<file path="config.mk">
export PLATFORM = asap7
export DESIGN_NAME = single_port_ram
export DESIGN_NICKNAME = d
export VERILOG_FILES = /design/src/rtl/sp_ram_pkg.sv /design/src/rtl/sp_ram_parity.sv /design/src/rtl/single_port_ram.sv
export SDC_FILE = /design/constraint.sdc
export NUM_CORES = 1
export LEC_CHECK = 0
export BUFFER_PORTS_ARGS = -buffer_cell BUFx2_ASAP7_75t_R
export CAP_MARGIN = 10
export CORE_UTILIZATION = 40
export CORNER = TC
export CTS_CLUSTER_SIZE = 14
export DETAILED_ROUTE_END_ITERATION = 6
export PLACE_DENSITY = 0.56
export SETUP_SLACK_MARGIN = 5.0
export SLEW_MARGIN = 20
export SYNTH_ARGS = -nofsm -noshare
export SYNTH_HDL_FRONTEND = slang
export SYNTH_SLANG_ARGS = --single-unit
</file>
<file path="constraint.sdc">
# times in ps, capacitances in fF
create_clock -name clk -period 289 [get_ports clk]
set_input_delay 14.45 -clock clk [delete_from_list [all_inputs] [get_ports clk]]
set_output_delay 14.45 -clock clk [all_outputs]
set_load 2 [all_outputs]
</file>
<file path="src/rtl/sp_ram_pkg.sv">
// rtl/sp_ram_pkg.sv - default geometry and word type for single_port_ram
package sp_ram_pkg;
  localparam int SP_RAM_ADDR_WIDTH = 6;
  localparam int SP_RAM_DATA_WIDTH = 8;
  localparam int SP_RAM_DEPTH      = 64;

  typedef logic [SP_RAM_DATA_WIDTH-1:0] sp_ram_word_t;
endpackage

</file>
<file path="src/rtl/sp_ram_parity.sv">
// rtl/sp_ram_parity.sv - even-parity XOR reduction, shared by generate and check
module sp_ram_parity #(
  parameter int WIDTH = 8
) (
  input  logic [WIDTH-1:0] data,
  output logic             parity
);
  assign parity = ^data;
endmodule

</file>
<file path="src/rtl/single_port_ram.sv">
// rtl/single_port_ram.sv - write-first single-port RAM with registered read data
// Optional per-word parity check enabled by SP_RAM_PARITY_EN.
module single_port_ram
  import sp_ram_pkg::*;
#(
  parameter int ADDR_WIDTH = SP_RAM_ADDR_WIDTH,
  parameter int DATA_WIDTH = SP_RAM_DATA_WIDTH,
  parameter int DEPTH      = SP_RAM_DEPTH
) (
  input  logic                  clk,
  input  logic                  rst_n,
  input  logic [DATA_WIDTH-1:0] data,
  input  logic [ADDR_WIDTH-1:0] addr,
  input  logic                  we,
`ifdef SP_RAM_PARITY_EN
  output logic                  parity_err,
`endif
  output logic [DATA_WIDTH-1:0] q
);
  localparam logic [ADDR_WIDTH:0] DEPTH_L = (ADDR_WIDTH+1)'(DEPTH);

  logic [DATA_WIDTH-1:0] mem [DEPTH];
  logic                  in_range;
  logic                  wr_en;

  assign in_range = ({1'b0, addr} < DEPTH_L);
  assign wr_en    = rst_n && we && in_range;

  // Storage is deliberately unreset so it can map onto block/distributed RAM.
  always_ff @(posedge clk) begin
    if (wr_en) begin
      mem[addr] <= data;
    end
  end

`ifdef SP_RAM_PARITY_EN
  logic par_mem [DEPTH];
  logic wr_par;
  logic rd_par;

  sp_ram_parity #(.WIDTH(DATA_WIDTH)) u_par_gen (
    .data   (data),
    .parity (wr_par)
  );

  sp_ram_parity #(.WIDTH(DATA_WIDTH)) u_par_chk (
    .data   (mem[addr]),
    .parity (rd_par)
  );

  always_ff @(posedge clk) begin
    if (wr_en) begin
      par_mem[addr] <= wr_par;
    end
  end

  always_ff @(posedge clk or negedge rst_n) begin
    if (!rst_n) begin
      parity_err <= 1'b0;
    end else if (!in_range || we) begin
      parity_err <= 1'b0;
    end else begin
      parity_err <= rd_par ^ par_mem[addr];
    end
  end
`endif

  always_ff @(posedge clk or negedge rst_n) begin
    if (!rst_n) begin
      q <= '0;
    end else if (!in_range) begin
      q <= '0;
    end else if (we) begin
      q <= data;
    end else begin
      q <= mem[addr];
    end
  end
endmodule

</file>
<file path="asap7_excerpts/config.mk">
# Some lines of asap7/config.mk
# A value set with ?= is a default, which the design's own settings replace.
export DONT_USE_CELLS          = *x1p*_ASAP7* *xp*_ASAP7*
export DONT_USE_CELLS          += SDF* ICG*
export MIN_ROUTING_LAYER       ?= M2
export MIN_CLK_ROUTING_LAYER   ?= M4
export MAX_ROUTING_LAYER       ?= M7
</file>
<file path="asap7_excerpts/tech.lef">
# Some lines of asap7/lef/asap7_tech_1x_201209.lef
LAYER M1
  TYPE ROUTING ;
  DIRECTION VERTICAL ;
  PITCH 0.036 ;
  WIDTH 0.018 ;
END M1
LAYER M2
  TYPE ROUTING ;
  DIRECTION HORIZONTAL ;
  WIDTH 0.018 ;
  PITCH 0.045 0.036 ;
END M2
LAYER M3
  TYPE ROUTING ;
  DIRECTION VERTICAL ;
  PITCH 0.036 ;
  WIDTH 0.018 ;
END M3
LAYER M4
  TYPE ROUTING ;
  DIRECTION HORIZONTAL ;
  PITCH 0.048 ;
  WIDTH 0.024 ;
END M4
LAYER M5
  TYPE ROUTING ;
  DIRECTION VERTICAL ;
  PITCH 0.048 ;
  WIDTH 0.024 ;
END M5
LAYER M6
  TYPE ROUTING ;
  DIRECTION HORIZONTAL ;
  PITCH 0.064 ;
  WIDTH 0.032 ;
END M6
LAYER M7
  TYPE ROUTING ;
  DIRECTION VERTICAL ;
  PITCH 0.064 ;
  WIDTH 0.032 ;
  TYPE ROUTING ;
  DIRECTION VERTICAL ;
END M7
# Some lines of asap7/lef/asap7sc7p5t_28_R_1x_220121a.lef
SITE asap7sc7p5t
  CLASS CORE ;
  SIZE 0.054 BY 0.270 ;
END asap7sc7p5t
</file>
<file path="asap7_excerpts/setRC.tcl">
# Some lines of asap7/setRC.tcl
# kohm/um and fF/um, for estimates until the routed wires are extracted.
set_layer_rc -layer M2 -resistance 4.62311E-02 -capacitance 1.84542E-01
set_layer_rc -layer M3 -resistance 3.63251E-02 -capacitance 1.53955E-01
set_layer_rc -layer M4 -resistance 2.03083E-02 -capacitance 1.89434E-01
set_layer_rc -layer M5 -resistance 1.93005E-02 -capacitance 1.71593E-01
set_layer_rc -layer M6 -resistance 1.18619E-02 -capacitance 1.76146E-01
set_layer_rc -layer M7 -resistance 1.25311E-02 -capacitance 1.47030E-01
set_wire_rc -signal -resistance 3.23151E-02 -capacitance 1.73323E-01
set_wire_rc -clock -resistance 5.13971E-02 -capacitance 1.44549E-01
</file>
<file path="asap7_excerpts/cells.lib">
/* Excerpt of the cell library that the flow read, with its values unchanged. Cells: for some kinds
   of gate, the type with the most total area after synthesis of the first run. Some cells of the
   worst setup path after layout of the first run are included. Some of that path's arcs have their
   delay table, with only the index points near the path's slews and loads. Of an arc's conditions,
   only those that set its delay on the path are kept. Units and nominal conditions, the same in
   each file, are given once. Other cells, attributes and tables are omitted. */
/* asap7/lib/NLDM/asap7sc7p5t_AO_RVT_TT_nldm_211120.lib.gz */
library (asap7sc7p5t_AO_RVT_TT_nldm_211120) {
  delay_model : table_lookup;
  capacitive_load_unit (1,ff);
  leakage_power_unit : "1pW";
  time_unit : "1ps";
  voltage_unit : "1V";
  input_threshold_pct_fall : 50;
  input_threshold_pct_rise : 50;
  nom_temperature : 25;
  nom_voltage : 0.7;
  output_threshold_pct_fall : 50;
  output_threshold_pct_rise : 50;
  slew_lower_threshold_pct_fall : 10;
  slew_lower_threshold_pct_rise : 10;
  slew_upper_threshold_pct_fall : 90;
  slew_upper_threshold_pct_rise : 90;
  operating_conditions (PVT_0P7V_25C) {
    process : 1;
    temperature : 25;
    voltage : 0.7;
  }
  lu_table_template (delay_template_7x7_x1) {
    variable_1 : input_net_transition;
    variable_2 : total_output_net_capacitance;
  }
  cell (AO21x1_ASAP7_75t_R) {
    area : 0.08748;
    leakage_power () {
      value : 121.333;
    }
    pin (Y) {
      direction : output;
      function : "(A1 * A2) + (B)";
      max_capacitance : 46.08;
    }
    pin (A1) {
      direction : input;
      capacitance : 0.556025;
    }
    pin (A2) {
      direction : input;
      capacitance : 0.57002;
    }
    pin (B) {
      direction : input;
      capacitance : 0.570737;
    }
  }
  cell (AO221x1_ASAP7_75t_R) {
    area : 0.1458;
    pin (Y) {
      direction : output;
      function : "(A1 * A2) + (B1 * B2) + (C)";
      max_capacitance : 46.08;
      timing () {
        related_pin : "C";
        timing_sense : positive_unate;
        timing_type : combinational;
        when : "(A1 * !A2 * B1 * !B2)";
        cell_fall (delay_template_7x7_x1) {
          index_1 ("10, 20, 40");
          index_2 ("1.44, 2.88");
          values ( \
            "34.1732, 40.1273", \
            "36.6469, 42.5917", \
            "41.3825, 47.3508" \
          );
        }
      }
    }
    pin (A1) {
      direction : input;
      capacitance : 0.47191;
    }
    pin (A2) {
      direction : input;
      capacitance : 0.437606;
    }
    pin (B1) {
      direction : input;
      capacitance : 0.517836;
    }
    pin (B2) {
      direction : input;
      capacitance : 0.484954;
    }
    pin (C) {
      direction : input;
      capacitance : 0.481658;
    }
  }
}
/* asap7/lib/NLDM/asap7sc7p5t_OA_RVT_TT_nldm_211120.lib.gz */
library (asap7sc7p5t_OA_RVT_TT_nldm_211120) {
  lu_table_template (delay_template_7x7_x1) {
    variable_1 : input_net_transition;
    variable_2 : total_output_net_capacitance;
  }
  cell (OA211x2_ASAP7_75t_R) {
    area : 0.11664;
    pin (Y) {
      direction : output;
      function : "(A1 * B * C) + (A2 * B * C)";
      max_capacitance : 92.16;
      timing () {
        related_pin : "C";
        timing_sense : positive_unate;
        timing_type : combinational;
        when : "(A1 * A2 * B)";
        cell_fall (delay_template_7x7_x1) {
          index_1 ("10, 20");
          index_2 ("1.44, 2.88, 5.76");
          values ( \
            "38.6479, 42.7264, 49.1665", \
            "42.104, 46.1781, 52.5883" \
          );
        }
      }
    }
    pin (A1) {
      direction : input;
      capacitance : 0.488092;
    }
    pin (A2) {
      direction : input;
      capacitance : 0.516908;
    }
    pin (B) {
      direction : input;
      capacitance : 0.393812;
    }
    pin (C) {
      direction : input;
      capacitance : 0.404454;
    }
  }
  cell (OA31x2_ASAP7_75t_R) {
    area : 0.2187;
    pin (Y) {
      direction : output;
      function : "(A1 * B1) + (A2 * B1) + (A3 * B1)";
      max_capacitance : 92.16;
      timing () {
        related_pin : "A3";
        timing_sense : positive_unate;
        timing_type : combinational;
        cell_fall (delay_template_7x7_x1) {
          index_1 ("5, 10, 20, 40, 80");
          index_2 ("1.44, 2.88");
          values ( \
            "23.706, 27.2426", \
            "24.9254, 28.4735", \
            "27.7707, 31.3022", \
            "32.913, 36.5482", \
            "39.8161, 43.4719" \
          );
        }
      }
    }
    pin (A1) {
      direction : input;
      capacitance : 0.881756;
    }
    pin (A2) {
      direction : input;
      capacitance : 0.886317;
    }
    pin (A3) {
      direction : input;
      capacitance : 1.06364;
    }
    pin (B1) {
      direction : input;
      capacitance : 0.5018;
    }
  }
}
/* asap7/lib/NLDM/asap7sc7p5t_SEQ_RVT_TT_nldm_220123.lib */
library (asap7sc7p5t_SEQ_RVT_TT_nldm_220123) {
  lu_table_template (delay_template_7x7) {
    variable_1 : input_net_transition;
    variable_2 : total_output_net_capacitance;
  }
  cell (DFFHQNx1_ASAP7_75t_R) {
    area : 0.2916;
    leakage_power () {
      value : 229.737;
    }
    pin (QN) {
      direction : output;
      function : "IQN";
      max_capacitance : 46.08;
      timing () {
        related_pin : "CLK";
        timing_sense : non_unate;
        timing_type : rising_edge;
        cell_rise (delay_template_7x7) {
          index_1 ("5, 10, 20");
          index_2 ("1.44, 2.88, 5.76");
          values ( \
            "51.7585, 59.6949, 73.0025", \
            "53.4897, 61.4278, 74.7336", \
            "56.7494, 64.6866, 77.9935" \
          );
        }
      }
    }
    pin (CLK) {
      direction : input;
      capacitance : 0.474736;
    }
    pin (D) {
      direction : input;
      capacitance : 0.558822;
    }
    ff (IQN,IQNN) {
      clocked_on : "CLK";
      next_state : "!D";
    }
  }
}
/* asap7/lib/NLDM/asap7sc7p5t_SIMPLE_RVT_TT_nldm_211120.lib.gz */
library (asap7sc7p5t_SIMPLE_RVT_TT_nldm_211120) {
  lu_table_template (delay_template_7x7_x1) {
    variable_1 : input_net_transition;
    variable_2 : total_output_net_capacitance;
  }
  cell (NAND2x1_ASAP7_75t_R) {
    area : 0.08748;
    leakage_power () {
      value : 91.2355;
    }
    pin (Y) {
      direction : output;
      function : "(!A) + (!B)";
      max_capacitance : 46.08;
      timing () {
        related_pin : "A";
        timing_sense : negative_unate;
        timing_type : combinational;
        cell_fall (delay_template_7x7_x1) {
          index_1 ("20, 40");
          index_2 ("0.72, 1.44");
          values ( \
            "10.6367, 13.1409", \
            "13.2224, 16.3091" \
          );
        }
      }
    }
    pin (A) {
      direction : input;
      capacitance : 0.990183;
    }
    pin (B) {
      direction : input;
      capacitance : 0.990331;
    }
  }
  cell (NOR2x1_ASAP7_75t_R) {
    area : 0.08748;
    leakage_power () {
      value : 82.0628;
    }
    pin (Y) {
      direction : output;
      function : "(!A * !B)";
      max_capacitance : 46.08;
    }
    pin (A) {
      direction : input;
      capacitance : 1.00136;
    }
    pin (B) {
      direction : input;
      capacitance : 1.01718;
    }
  }
  cell (OR4x1_ASAP7_75t_R) {
    area : 0.10206;
    pin (Y) {
      direction : output;
      function : "(A) + (B) + (C) + (D)";
      max_capacitance : 46.08;
      timing () {
        related_pin : "C";
        timing_sense : positive_unate;
        timing_type : combinational;
        cell_fall (delay_template_7x7_x1) {
          index_1 ("10, 20, 40");
          index_2 ("0.72, 1.44, 2.88, 5.76");
          values ( \
            "37.0221, 41.0928, 47.6996, 58.7343", \
            "39.0437, 43.1296, 49.7185, 60.7637", \
            "42.902, 46.9748, 53.553, 64.5761" \
          );
        }
      }
    }
    pin (A) {
      direction : input;
      capacitance : 0.596175;
    }
    pin (B) {
      direction : input;
      capacitance : 0.551855;
    }
    pin (C) {
      direction : input;
      capacitance : 0.547777;
    }
    pin (D) {
      direction : input;
      capacitance : 0.567232;
    }
  }
}
</file>
# The excerpt's cells in the synthesized netlist of the first run
# synth_cell_usage
lib_cell	n	area_um2
DFFHQNx1	512	149.299
AO21x1	406	35.517
NOR2x1	352	30.793
NAND2x1	224	19.596
OA211x2	48	5.599
OA31x2	23	5.030
OR4x1	38	3.878
AO221x1	23	3.353
types not in the excerpt (35)	986	97.438
all cells	2612	350.503

# Worst setup path after layout of the first run, arc by arc
# Extracted parasitics: loads include the wires, and delays are computed at the effective capacitance, not at the whole load.
# layout_path_start
path_kind	register to register
launch_clk_at_ps	96.9
# layout_arcs
lib_cell	pins	edge_in_out	wire_delay_in_ps	input_slew_ps	load_cap_fF	cell_delay_ps
DFFHQNx1	CLK -> QN	rise -> rise	0.0	13.0	2.77	61.6
NAND2x1	A -> Y	rise -> fall	0.3	36.6	0.60	12.3
OA211x2	C -> Y	fall -> fall	0.0	12.6	0.68	37.4
AO221x1	C -> Y	fall -> fall	0.1	12.8	1.45	34.8
OA31x2	A3 -> Y	fall -> fall	0.2	17.3	1.47	27.0
OR4x1	C -> Y	fall -> fall	0.2	16.3	2.05	45.0
OA31x2	A3 -> Y	fall -> fall	0.5	24.1	0.63	26.8
# layout_capture
arrival_time_ps	343.3
t_required_ps	373.3
setup_slack_ps	30.0

==> run_results.csv, run 1 <==
group,metric,value,unit
outcome,status,"finished, final reports clean",
sta,rsz0062_at_grt,"false",
drt,drtPass1Iterations,6,
synthesis,synth_area,351,µm²
clock_tree,cts_sinks,520,
power_and_ir_drop,ir_drop,5.46,mV
sta,fmax,3.86,GHz
place,place_area,364,µm²
sta,setup_slack,30.0,ps
floorplan,io_pins,25,
synthesis,postSynthAreaPerCell,0.134,µm²
synthesis,ys_warn_count,1,
drt,via_per_inst,8.36,
critical_path,cp_cell_sequence,"NAND2x1 > OA211x2 > AO221x1 > OA31x2 > OR4x1 > OA31x2",
sta,finalSetupViolations,0,
floorplan,die_area,999,µm²
layout,nFillCells,4125,
clock_tree,postCtsSetupBuffers,0,
drt,wl_m4,985,µm
critical_path,cp_slowest_cell,"DFFHQNx1",
power_and_ir_drop,fin_total_pwr,5470,µW
sta,finalCriticalPeriod,259,ps
layout,final_cell_mix,"DFFHQNx1, AO21x1, NOR2x1",
place,hpwl,6970,µm
drt,vias,24800,
critical_path,crit_family,"compound AO/OA/AOI/OAI gates",
critical_path,critPathRequiredTime,373,ps
sta,drv_slew,0,
synthesis,ys_seq_elements,520,
floorplan,rows,109,
synthesis,synth_cells,2612,
place,gp_congestion,0.621,
critical_path,worstSetupPathType,"reg2reg",
grt,grt_max_degree,43,
place,port_buffers,24,
sta,fin_worst_skew,11.2,ps
grt,grt_use_total,11.8,%
floorplan,dieWidth,31.6,µm
synthesis,yosysUniqueCellTypes,43,
drt,wl,10100,µm
critical_path,cpPeakStageDelay,62,ps
layout,antenna_cells,0,
drt,detail-route-antenna-nets,0,
drt,post_drt_wl_per_cell,3.39,µm
drt,m2_length,4050,µm
layout,final_area,380,µm²
sta,min_period_over_period,89.6,%
clock_tree,clk_latency,99,ps
layout,fin_nets,2704,
grt,overflow,0,
grt,first_global_vias,21100,
sta,hold_viol,0,
layout,area_delta_synth_final,8.50,%
drt,routed-wl-m3,4840,µm
drt,drtIter0Drc,516,
clock_tree,cts_tree,"built",
min_path,hp-class,"in2reg",
clock_tree,clock_path_buffers,3,
power_and_ir_drop,p_leak,0.353,µW
layout,multiInputGateArea,170,µm²
critical_path,arrival,343,ps
layout,layout-drive-gt1-share,27.5,%
sta,slew-limit-headroom,46.5,%
power_and_ir_drop,p_per_area,14400,nW/µm²
floorplan,start_util,40.3,%
critical_path,start_kind,"register",
sta,setup_tns,0,ps
critical_path,path_buf_inv,0,
clock_tree,clkTransAtPathRegs,13,ps
grt,grt_pass1_wl,14200,µm
layout,final_common_cell,"DFFHQNx1",
clock_tree,cts_root_buf,"BUFx8",
critical_path,cp_common_cell,"OA31x2",
critical_path,setup.worst_path.end_class,"register",
clock_tree,cts_made_buffers,43,
flow_run,cap_violations,0,
drt,drc,0,
clock_tree,h-tree-depth,2,
layout,final-seq-area,152,µm²
synthesis,synth_seq_area_share,43.5,%
floorplan,die_y,31.6,µm
critical_path,critPathMaxFanout,2,
place,pre_cts_ws,-25.3,ps
floorplan,core,869,µm²
sta,tightest_slew,171,ps
-- sequential cells by signal, summed over array words and instances, names as in the netlist --
signal and count:
q 8, mem 512
-- cells in the mapped netlist --
cell	n	area [µm²]
DFFHQNx1	512	149
AO21x1	406	35.5
NOR2x1	352	30.8
NAND2x1	224	19.6
OA21x2	168	17.1
BUFx2	158	11.5
INVx1	97	4.24
BUFx3	94	8.22
OR3x1	88	7.70
OAI22x1	80	11.7
AND2x2	65	5.69
AND3x1	48	4.20
OA211x2	48	5.60
OR4x1	38	3.88
OA22x2	25	3.65
AO221x1	23	3.35
OA31x2	23	5.03
AND4x1	20	2.04
AOI21x1	20	2.33
OR2x2	20	1.75
OAI21x1	16	1.87
OA222x2	13	2.27
BUFx4f	8	0.933
BUFx6f	8	1.17
DFFASRHQNx1	8	3.03
AO32x1	7	0.816
BUFx12f	7	1.84
AO222x2	6	1.05
AND2x4	4	0.583
INVx2	4	0.233
NAND3x1	4	0.642
AO33x2	3	0.437
AO211x2	2	0.467
AO31x2	2	0.467
NAND2x2	2	0.292
OA33x2	2	0.292
AO22x1	1	0.131
INVx3	1	0.0729
NAND3x2	1	0.292
NOR2x2	1	0.146
OR3x2	1	0.102
OR5x1	1	0.117
TIEHIx1	1	0.0437
-- cell families (layout without fill, tap and decap cells) --
logic type | Yosys count | in the layout | synth area share, %
AND/OR/NAND/NOR | 869 | 869 | 22.2
AO/OA/AOI/OAI | 845 | 845 | 26.3
flip-flops | 520 | 520 | 43.5
buffers and inverters | 377 | 450 | 8.05
other | 1 | 8 | 0.0125
-- area by class of cell --
class	instances	area share, %
flip-flops and latches	520	40.1
inverters	102	1.20
multi-input cells	1714	44.7
tie cells	8	0.0920
repair buffers	298	8.11
well taps	273	2.09
clock inverters	1	0.0920
clock buffers	49	3.68
-- worst reg2reg max path, stage delays in order, from the launching register on --
cell	delay [ps]
DFFHQNx1	62
NAND2x1	13
OA211x2	37
AO221x1	35
OA31x2	27
OR4x1	45
OA31x2	27
-- metal layers --
| metal | vias to the layer above | global-route usage (%) | part of all wire (%) |
|---|---|---|---|
| M4 | 135 | 2.72 | 9.8 |
| M1 | 9021 | - | - |
| M2 | 14100 | 29.0 | 40 |
| M5 | 2 | 1.70 | 1.9 |
| M3 | 1552 | 24.0 | 48 |
| M6 | 0 | 0 | 0.030 |
| M7 | - | 0 | 0 |
-- path summary, 6_finish.rpt --
check	from	endpoint	slack, ps	cells after the start
min	data[4]	mem[63][4]$_DFFE_PP_	3	4
max	mem[58][6]$_DFFE_PP_	q[6]$_DFF_PN0_	30	6
max in group asynchronous	rst_n	q[5]$_DFF_PN0_	239	7
min reg2reg	mem[31][0]$_DFFE_PP_	mem[31][0]$_DFFE_PP_	65	2
min in group asynchronous	rst_n	q[0]$_DFF_PN0_	18	7
max reg2reg	mem[58][6]$_DFFE_PP_	q[6]$_DFF_PN0_	30	6
-- power by group --
part	leakage, µW	switching (µW)	total (µW)	internal (µW)
Clock	0.0222	797	1820	1020
Combinational	0.217	412	909	497
Sequential	0.114	198	2750	2550
Total	0.353	1410	5470	4060
-- metrics by stage --
step | hold slack [ps] | utilization, % | cells
2_1_floorplan | -6.71 | - | 2619
3_5_place_dp | 11.7 | 41.9 | 2888
6_report | 3.30 | 43.7 | 2965
5_1_grt | 1.73 | 43.7 | 2965
4_1_cts | 0.487 | 43.7 | 2965
3_3_place_gp | 11.4 | 41.9 | 2888
-- repair_timing --
| item | 4_1_cts | 5_1_grt |
|---|---|---|
| hold endpoints to repair | 154 | 0 |
| hold buffers | 27 | 0 |
| endpoints found under the setup margin | 0 | 0 |
| resized for setup | 0 | 0 |
(Power assumes the default switching activity.)
==> inputs of run 2 (changes only) <==
ABC_AREA = 1   (was default)
==> run_results.csv, run 2 <==
group,metric,value,unit
sta,fmax,4.44,GHz
layout,antenna_cells,0,
layout,final_cell_mix,"NOR2x1, DFFHQNx1, NAND2x1",
sta,slew-limit-headroom,49.1,%
floorplan,dieWidth,33.1,µm
sta,drv_slew,0,
power_and_ir_drop,switching_power,1410,µW
sta,fin_worst_skew,11.2,ps
sta,finalSetupViolations,0,
layout,fin_util,42.5,%
synthesis,yosysTopAreaCellShare,38.7,%
synthesis,async_flop_share,1.54,%
synthesis,yosysMostFrequentCell,"NOR2x1",
place,gp_congestion,0.573,
layout,top_register,"mem",
power_and_ir_drop,ir_drop,4.42,mV
place,port_buffers,24,
synthesis,synth_comb_area_leader,"simple AND/OR/NAND/NOR gates",
clock_tree,cts_sinks,520,
synthesis,synth_seq_area_share,39.5,%
floorplan,rows,114,
sta,fin_hold_ws,7.31,ps
grt,grt_pass1_wl,13400,µm
clock_tree,clk_latency,102,ps
layout,final_cells,3280,
place,dpl.cell_count,3198,
synthesis,synth_compound_area_share,25.9,%
clock_tree,cts_tree,"built",
synthesis,ys_seq_elements,520,
grt,overflow,0,
sta,setup_slack,63.8,ps
power_and_ir_drop,power.internal,3870,µW
synthesis,synthSimpleGateAreaFrac,27.8,%
synthesis,synth.cells.most_frequent,"NOR2x1, DFFHQNx1, NAND2x1, OA21x2, OAI21x1",
layout,final_common_cell,"NOR2x1",
floorplan,io_pins,25,
drt,via_per_inst,7.61,
clock_tree,cts_made_buffers,43,
critical_path,critPathRequiredTime,275,ps
critical_path,start_kind,"register",
clock_tree,clkTransAtPathRegs,14,ps
floorplan,die_area,1090,µm²
drt,drtPass1Iterations,4,
floorplan,core,954,µm²
synthesis,synth_flop_cell,"DFFHQNx1",
sta,finalCriticalPeriod,225,ps
drt,drtIter0Drc,346,
layout,area_delta_synth_final,5.24,%
sta,hold_viol,0,
synthesis,synth_xor_area_share,0,%
outcome,status,"finished, final reports clean",
layout,nFillCells,4635,
sta,tightest_slew,163,ps
synthesis,ys_warn_count,1,
drt,vias,25000,
floorplan,start_util,40.4,%
power_and_ir_drop,p_per_area,13000,nW/µm²
synthesis,synth_largest_area_cell,"DFFHQNx1",
sta,min_period_over_period,77.9,%
grt,grt_use_total,9.88,%
min_path,hp-class,"in2reg",
place,hpwl,5990,µm
critical_path,cpPeakStageDelay,72,ps
sta,rsz0062_at_grt,"false",
critical_path,cp_slowest_cell,"DFFASRHQNx1",
critical_path,setup.worst_path.end_class,"output port",
clock_tree,cts_root_buf,"BUFx8",
clock_tree,cts-resized-gates,0,
power_and_ir_drop,swShare,26.7,%
critical_path,critPathMaxFanout,1,
synthesis,yosysUniqueCellTypes,29,
power_and_ir_drop,p_leak,0.359,µW
layout,largest_register_ffs,512,
drt,post_drt_wl_per_cell,2.73,µm
flow_run,cap_violations,0,
synthesis,postSynthAreaPerCell,0.129,µm²
layout,layout-drive-gt1-share,24.1,%
clock_tree,clock_path_buffers,3,
grt,grt_max_degree,78,
drt,drc,0,
power_and_ir_drop,pwr-share-clk,34.4,%
layout,fin_nets,3004,
power_and_ir_drop,comb_power_share,16.4,%
critical_path,cp_cell_sequence,"INVx1 > BUFx2",
synthesis,synth-adder-area-share,0,%
place,pre_cts_ws,-5.81,ps
synthesis,synth_area,386,µm²
drt,detail-route-antenna-nets,0,
synthesis,synth_cells,3000,
critical_path,arrival,211,ps
drt,wl,8960,µm
grt,first_global_vias,22600,
clock_tree,h-tree-depth,2,
synthesis,yosys-top-cells-area,"DFFHQNx1, NOR2x1, NAND2x1, OA21x2, OAI21x1",
layout,reg_top3,"mem (512), q (8)",
floorplan,die_y,33.1,µm
critical_path,worstSetupPathType,"reg2out",
power_and_ir_drop,pwr-share-seq,49.2,%
run 2: changes by cell type after synthesis, sizes merged, moves of 76 or more:
cell   previous run  this run
AOI21            20       106
OA21            168       420
OR3              89         0
OAI21            16       228
AO21            406       199
OAI22            80         4
NOR2            353       554
NAND2           226       557
run 2: per-layer routing:
| layer | track usage [%] | up-vias | routed length [µm] |
|---|---|---|---|
| M6 | 0 | 0 | 0 |
| M2 | 24.4 | 14300 | 3810 |
| M1 | - | 9622 | - |
| M7 | 0 | - | 0 |
| M4 | 1.56 | 95 | 570 |
| M5 | 1.41 | 0 | 152 |
| M3 | 20.5 | 1001 | 4430 |
run 2: area by class of cell:
| type | instances | area [µm²] | share of cell area [%] |
|---|---|---|---|
| well taps | 286 | 8.34 | 2.05 |
| flip-flops and latches | 520 | 152 | 37.5 |
| inverters | 125 | 5.74 | 1.42 |
| tie cells | 8 | 0.350 | 0.0862 |
| clock buffers | 49 | 13.7 | 3.39 |
| clock inverters | 3 | 0.875 | 0.216 |
| repair buffers | 169 | 17.4 | 4.29 |
| multi-input cells | 2120 | 207 | 51.0 |
run 2: critical path, delay by kind of cell, from the launching register on:
family | cells | cell delay (ps)
buffers and inverters | 2 | 39
DFF | 1 | 72
run 2: cell families after synthesis:
family | Yosys count
AND/OR/NAND/NOR | 1163
flip-flops | 520
AO/OA/AOI/OAI | 957
other | 1
buffers and inverters | 359
run 2: per-stage QoR:
| stage | instance area, µm² | TNS, ps | total power (µW) |
|---|---|---|---|
| 3_3_place_gp | 389 | -4.71 | 3500 |
| 6_report | 406 | 0 | 5280 |
| 2_1_floorplan | 386 | 0 | 3380 |
| 3_5_place_dp | 389 | -12.1 | 3510 |
| 5_1_grt | 406 | 0 | 5420 |
| 4_1_cts | 406 | 0 | 5300 |
run 2: what timing repair did:
action | in CTS | in global routing
endpoints found under the hold margin | 121 | 0
hold buffers | 30 | 0
setup buffers | 0 | 0
run 2: power groups by stage:
stage	registers [µW]	logic [µW]	clock network, µW
5_1_grt	2600	910	1910
3_5_place_dp	2650	855	0
3_3_place_gp	2650	849	0
6_report	2590	864	1820
4_1_cts	2600	867	1840
2_1_floorplan	2640	749	0
run 2: final timing paths:
kind                                 startpoint                   end  slack, ps  depth (start not counted)
hold / removal                          data[5]  mem[39][5]$_DFFE_PP_          7                          5
hold reg to reg            mem[29][6]$_DFFE_PP_  mem[29][6]$_DFFE_PP_         66                          2
setup reg to reg            mem[8][0]$_DFFE_PP_        q[0]$_DFF_PN0_         66                          6
max in group asynchronous                 rst_n        q[2]$_DFF_PN0_        216                          7
min in group asynchronous                 rst_n        q[7]$_DFF_PN0_         13                          6
setup / recovery                 q[2]$_DFF_PN0_                  q[2]         64                          2
==> inputs of run 3 (changes only) <==
PLACE_DENSITY = 0.58   (was 0.56)
clock period = 200 ps   (was 289 ps; I/O delays follow)
==> run_results.csv, run 3 (synthesis gave the netlist of run 2 again) <==
group,metric,value,unit
critical_path,r2r-start,"mem[29][1]$_DFFE_PP_",
sta,hold_viol,0,
drt,post_drt_wl_per_cell,2.46,µm
critical_path,critPathRequiredTime,271,ps
layout,final-seq-area,152,µm²
clock_tree,cts_tree,"built",
drt,m2_length,3890,µm
floorplan,die_y,33.1,µm
critical_path,worstSetupPathType,"reg2reg",
clock_tree,cts_sinks,520,
floorplan,io_pins,25,
min_path,hold_start,"data[7]",
clock_tree,clock_path_buffers,3,
layout,antenna_cells,0,
grt,overflow,0,
layout,multiInputGateArea,208,µm²
floorplan,rows,114,
sta,fmax,4.56,GHz
layout,layout-drive-gt1-share,33.3,%
sta,fin_hold_ws,4.01,ps
floorplan,core,954,µm²
sta,finalSetupViolations,12,
layout,reg_top3,"mem (512), q (8)",
outcome,violations,"setup timing",
drt,drc,0,
floorplan,die_area,1090,µm²
floorplan,start_util,40.4,%
layout,final_area,445,µm²
sta,slew-limit-headroom,57.5,%
drt,detail-route-antenna-nets,0,
clock_tree,clk_latency,100,ps
layout,final_cell_mix,"NOR2x1, DFFHQNx1, NAND2x1",
min_path,hp-class,"in2reg",
sta,rsz0062_at_grt,"true",
floorplan,dieWidth,33.1,µm
layout,nFillCells,4700,
layout,largest_register_ffs,512,
power_and_ir_drop,p_per_area,17700,nW/µm²
layout,final_cells,3671,
outcome,status,"complete, but fails checks",
critical_path,endpoint,"q[1]$_DFF_PN0_",
place,port_buffers,24,
grt,first_global_vias,24300,
place,place_area,428,µm²
drt,drtIter0Drc,391,
sta,drv_slew,0,
drt,wl_m4,590,µm
sta,tightest_slew,136,ps
drt,routed-wl-m3,4390,µm
place,gp_congestion,0.599,
layout,fin_nets,3396,
grt,grt_pass1_wl,13700,µm
critical_path,setup.worst_path.end_class,"register",
sta,finalCriticalPeriod,219,ps
clock_tree,cts_made_buffers,43,
critical_path,startpoint,"mem[29][1]$_DFFE_PP_",
place,dpl.cell_count,3581,
flow_run,cap_violations,0,
power_and_ir_drop,p_leak,0.437,µW
critical_path,r2r_setup_slack,-19,ps
clock_tree,cts_root_buf,"BUFx8",
critical_path,critPathMaxFanout,2,
drt,via_per_inst,7.24,
power_and_ir_drop,fin_total_pwr,7860,µW
layout,top_register,"mem",
sta,setup_slack,-19.2,ps
grt,grt_max_degree,45,
clock_tree,clkTransAtPathRegs,14,ps
power_and_ir_drop,ir_drop,9.47,mV
critical_path,r2r_cells,7,
layout,final_common_cell,"NOR2x1",
clock_tree,h-tree-depth,2,
drt,wl,9020,µm
critical_path,start_kind,"register",
drt,vias,26600,
critical_path,r2r_end,"q[1]$_DFF_PN0_",
drt,drtPass1Iterations,4,
sta,fin_worst_skew,11.4,ps
grt,grt_use_total,9.96,%
layout,area_delta_synth_final,15.4,%
critical_path,arrival,290,ps
sta,min_period_over_period,110,%
place,hpwl,6300,µm
run 3: layout make-up:
type,count,area share [%]
Clock buffer,50,3.16
Tap cell,286,1.87
Timing Repair Buffer,561,12.6
Clock inverter,1,0.0786
Inverter,125,1.31
Multi-Input combinational cell,2120,46.7
Tie cell,8,0.0786
Sequential cell,520,34.2
run 3: metal layers:
metal  global-route usage (%)  vias to the layer above  share of wire [%]
M7                          0                        -                  0
M6                          0                        0                  0
M5                       1.35                        0                1.6
M4                       1.53                      109                6.5
M3                       20.3                      969                 49
M2                       25.1                    15100                 43
M1                          -                    10400                  -
run 3: power breakdown:
group | internal [µW] | total (µW) | leakage (µW) | switching, µW
registers | 3540 | 3730 | 0.113 | 192
logic | 779 | 1510 | 0.302 | 729
clock network | 1480 | 2620 | 0.0223 | 1140
run 3: timing repair:
item,in CTS,in global routing
endpoints found under the hold margin,407,0
pin swaps,34,12
setup buffers,6,3
setup endpoints to repair,16,16
hold buffers,30,0
resized for setup,10,1
run 3: worst min-delay path by stage:
stage | end | slack [ps] | cells after the start
floorplan | q[0]$_DFF_PN0_ | -11 | 0
global placement | q[4]$_DFF_PN0_ | 39 | 2
detailed placement | q[4]$_DFF_PN0_ | 39 | 2
CTS | mem[39][4]$_DFFE_PP_ | 0.6 | 5
global route | mem[58][7]$_DFFE_PP_ | 2 | 4
finish | mem[58][7]$_DFFE_PP_ | 4 | 4
run 3: metrics by stage:
stage | TNS, ps | utilization (%) | setup WS (ps)
CTS | -166 | 46.6 | -20.4
finish | -125 | 46.7 | -19.2
detailed placement | -25825 | 44.8 | -74.9
global placement | -24949 | 44.8 | -76.4
floorplan | -1924 | - | -18.2
global route | -235 | 46.7 | -25.4
run 3: critical path, cell delays in order, from the launching register on:
cell and delay [ps]:
DFFHQNx1 62, NOR2x2 15, OAI21x1 12, AOI21x1 16, OAI21x1 15, NAND2x1 27, NOR3x1 26, AOI21x1 16
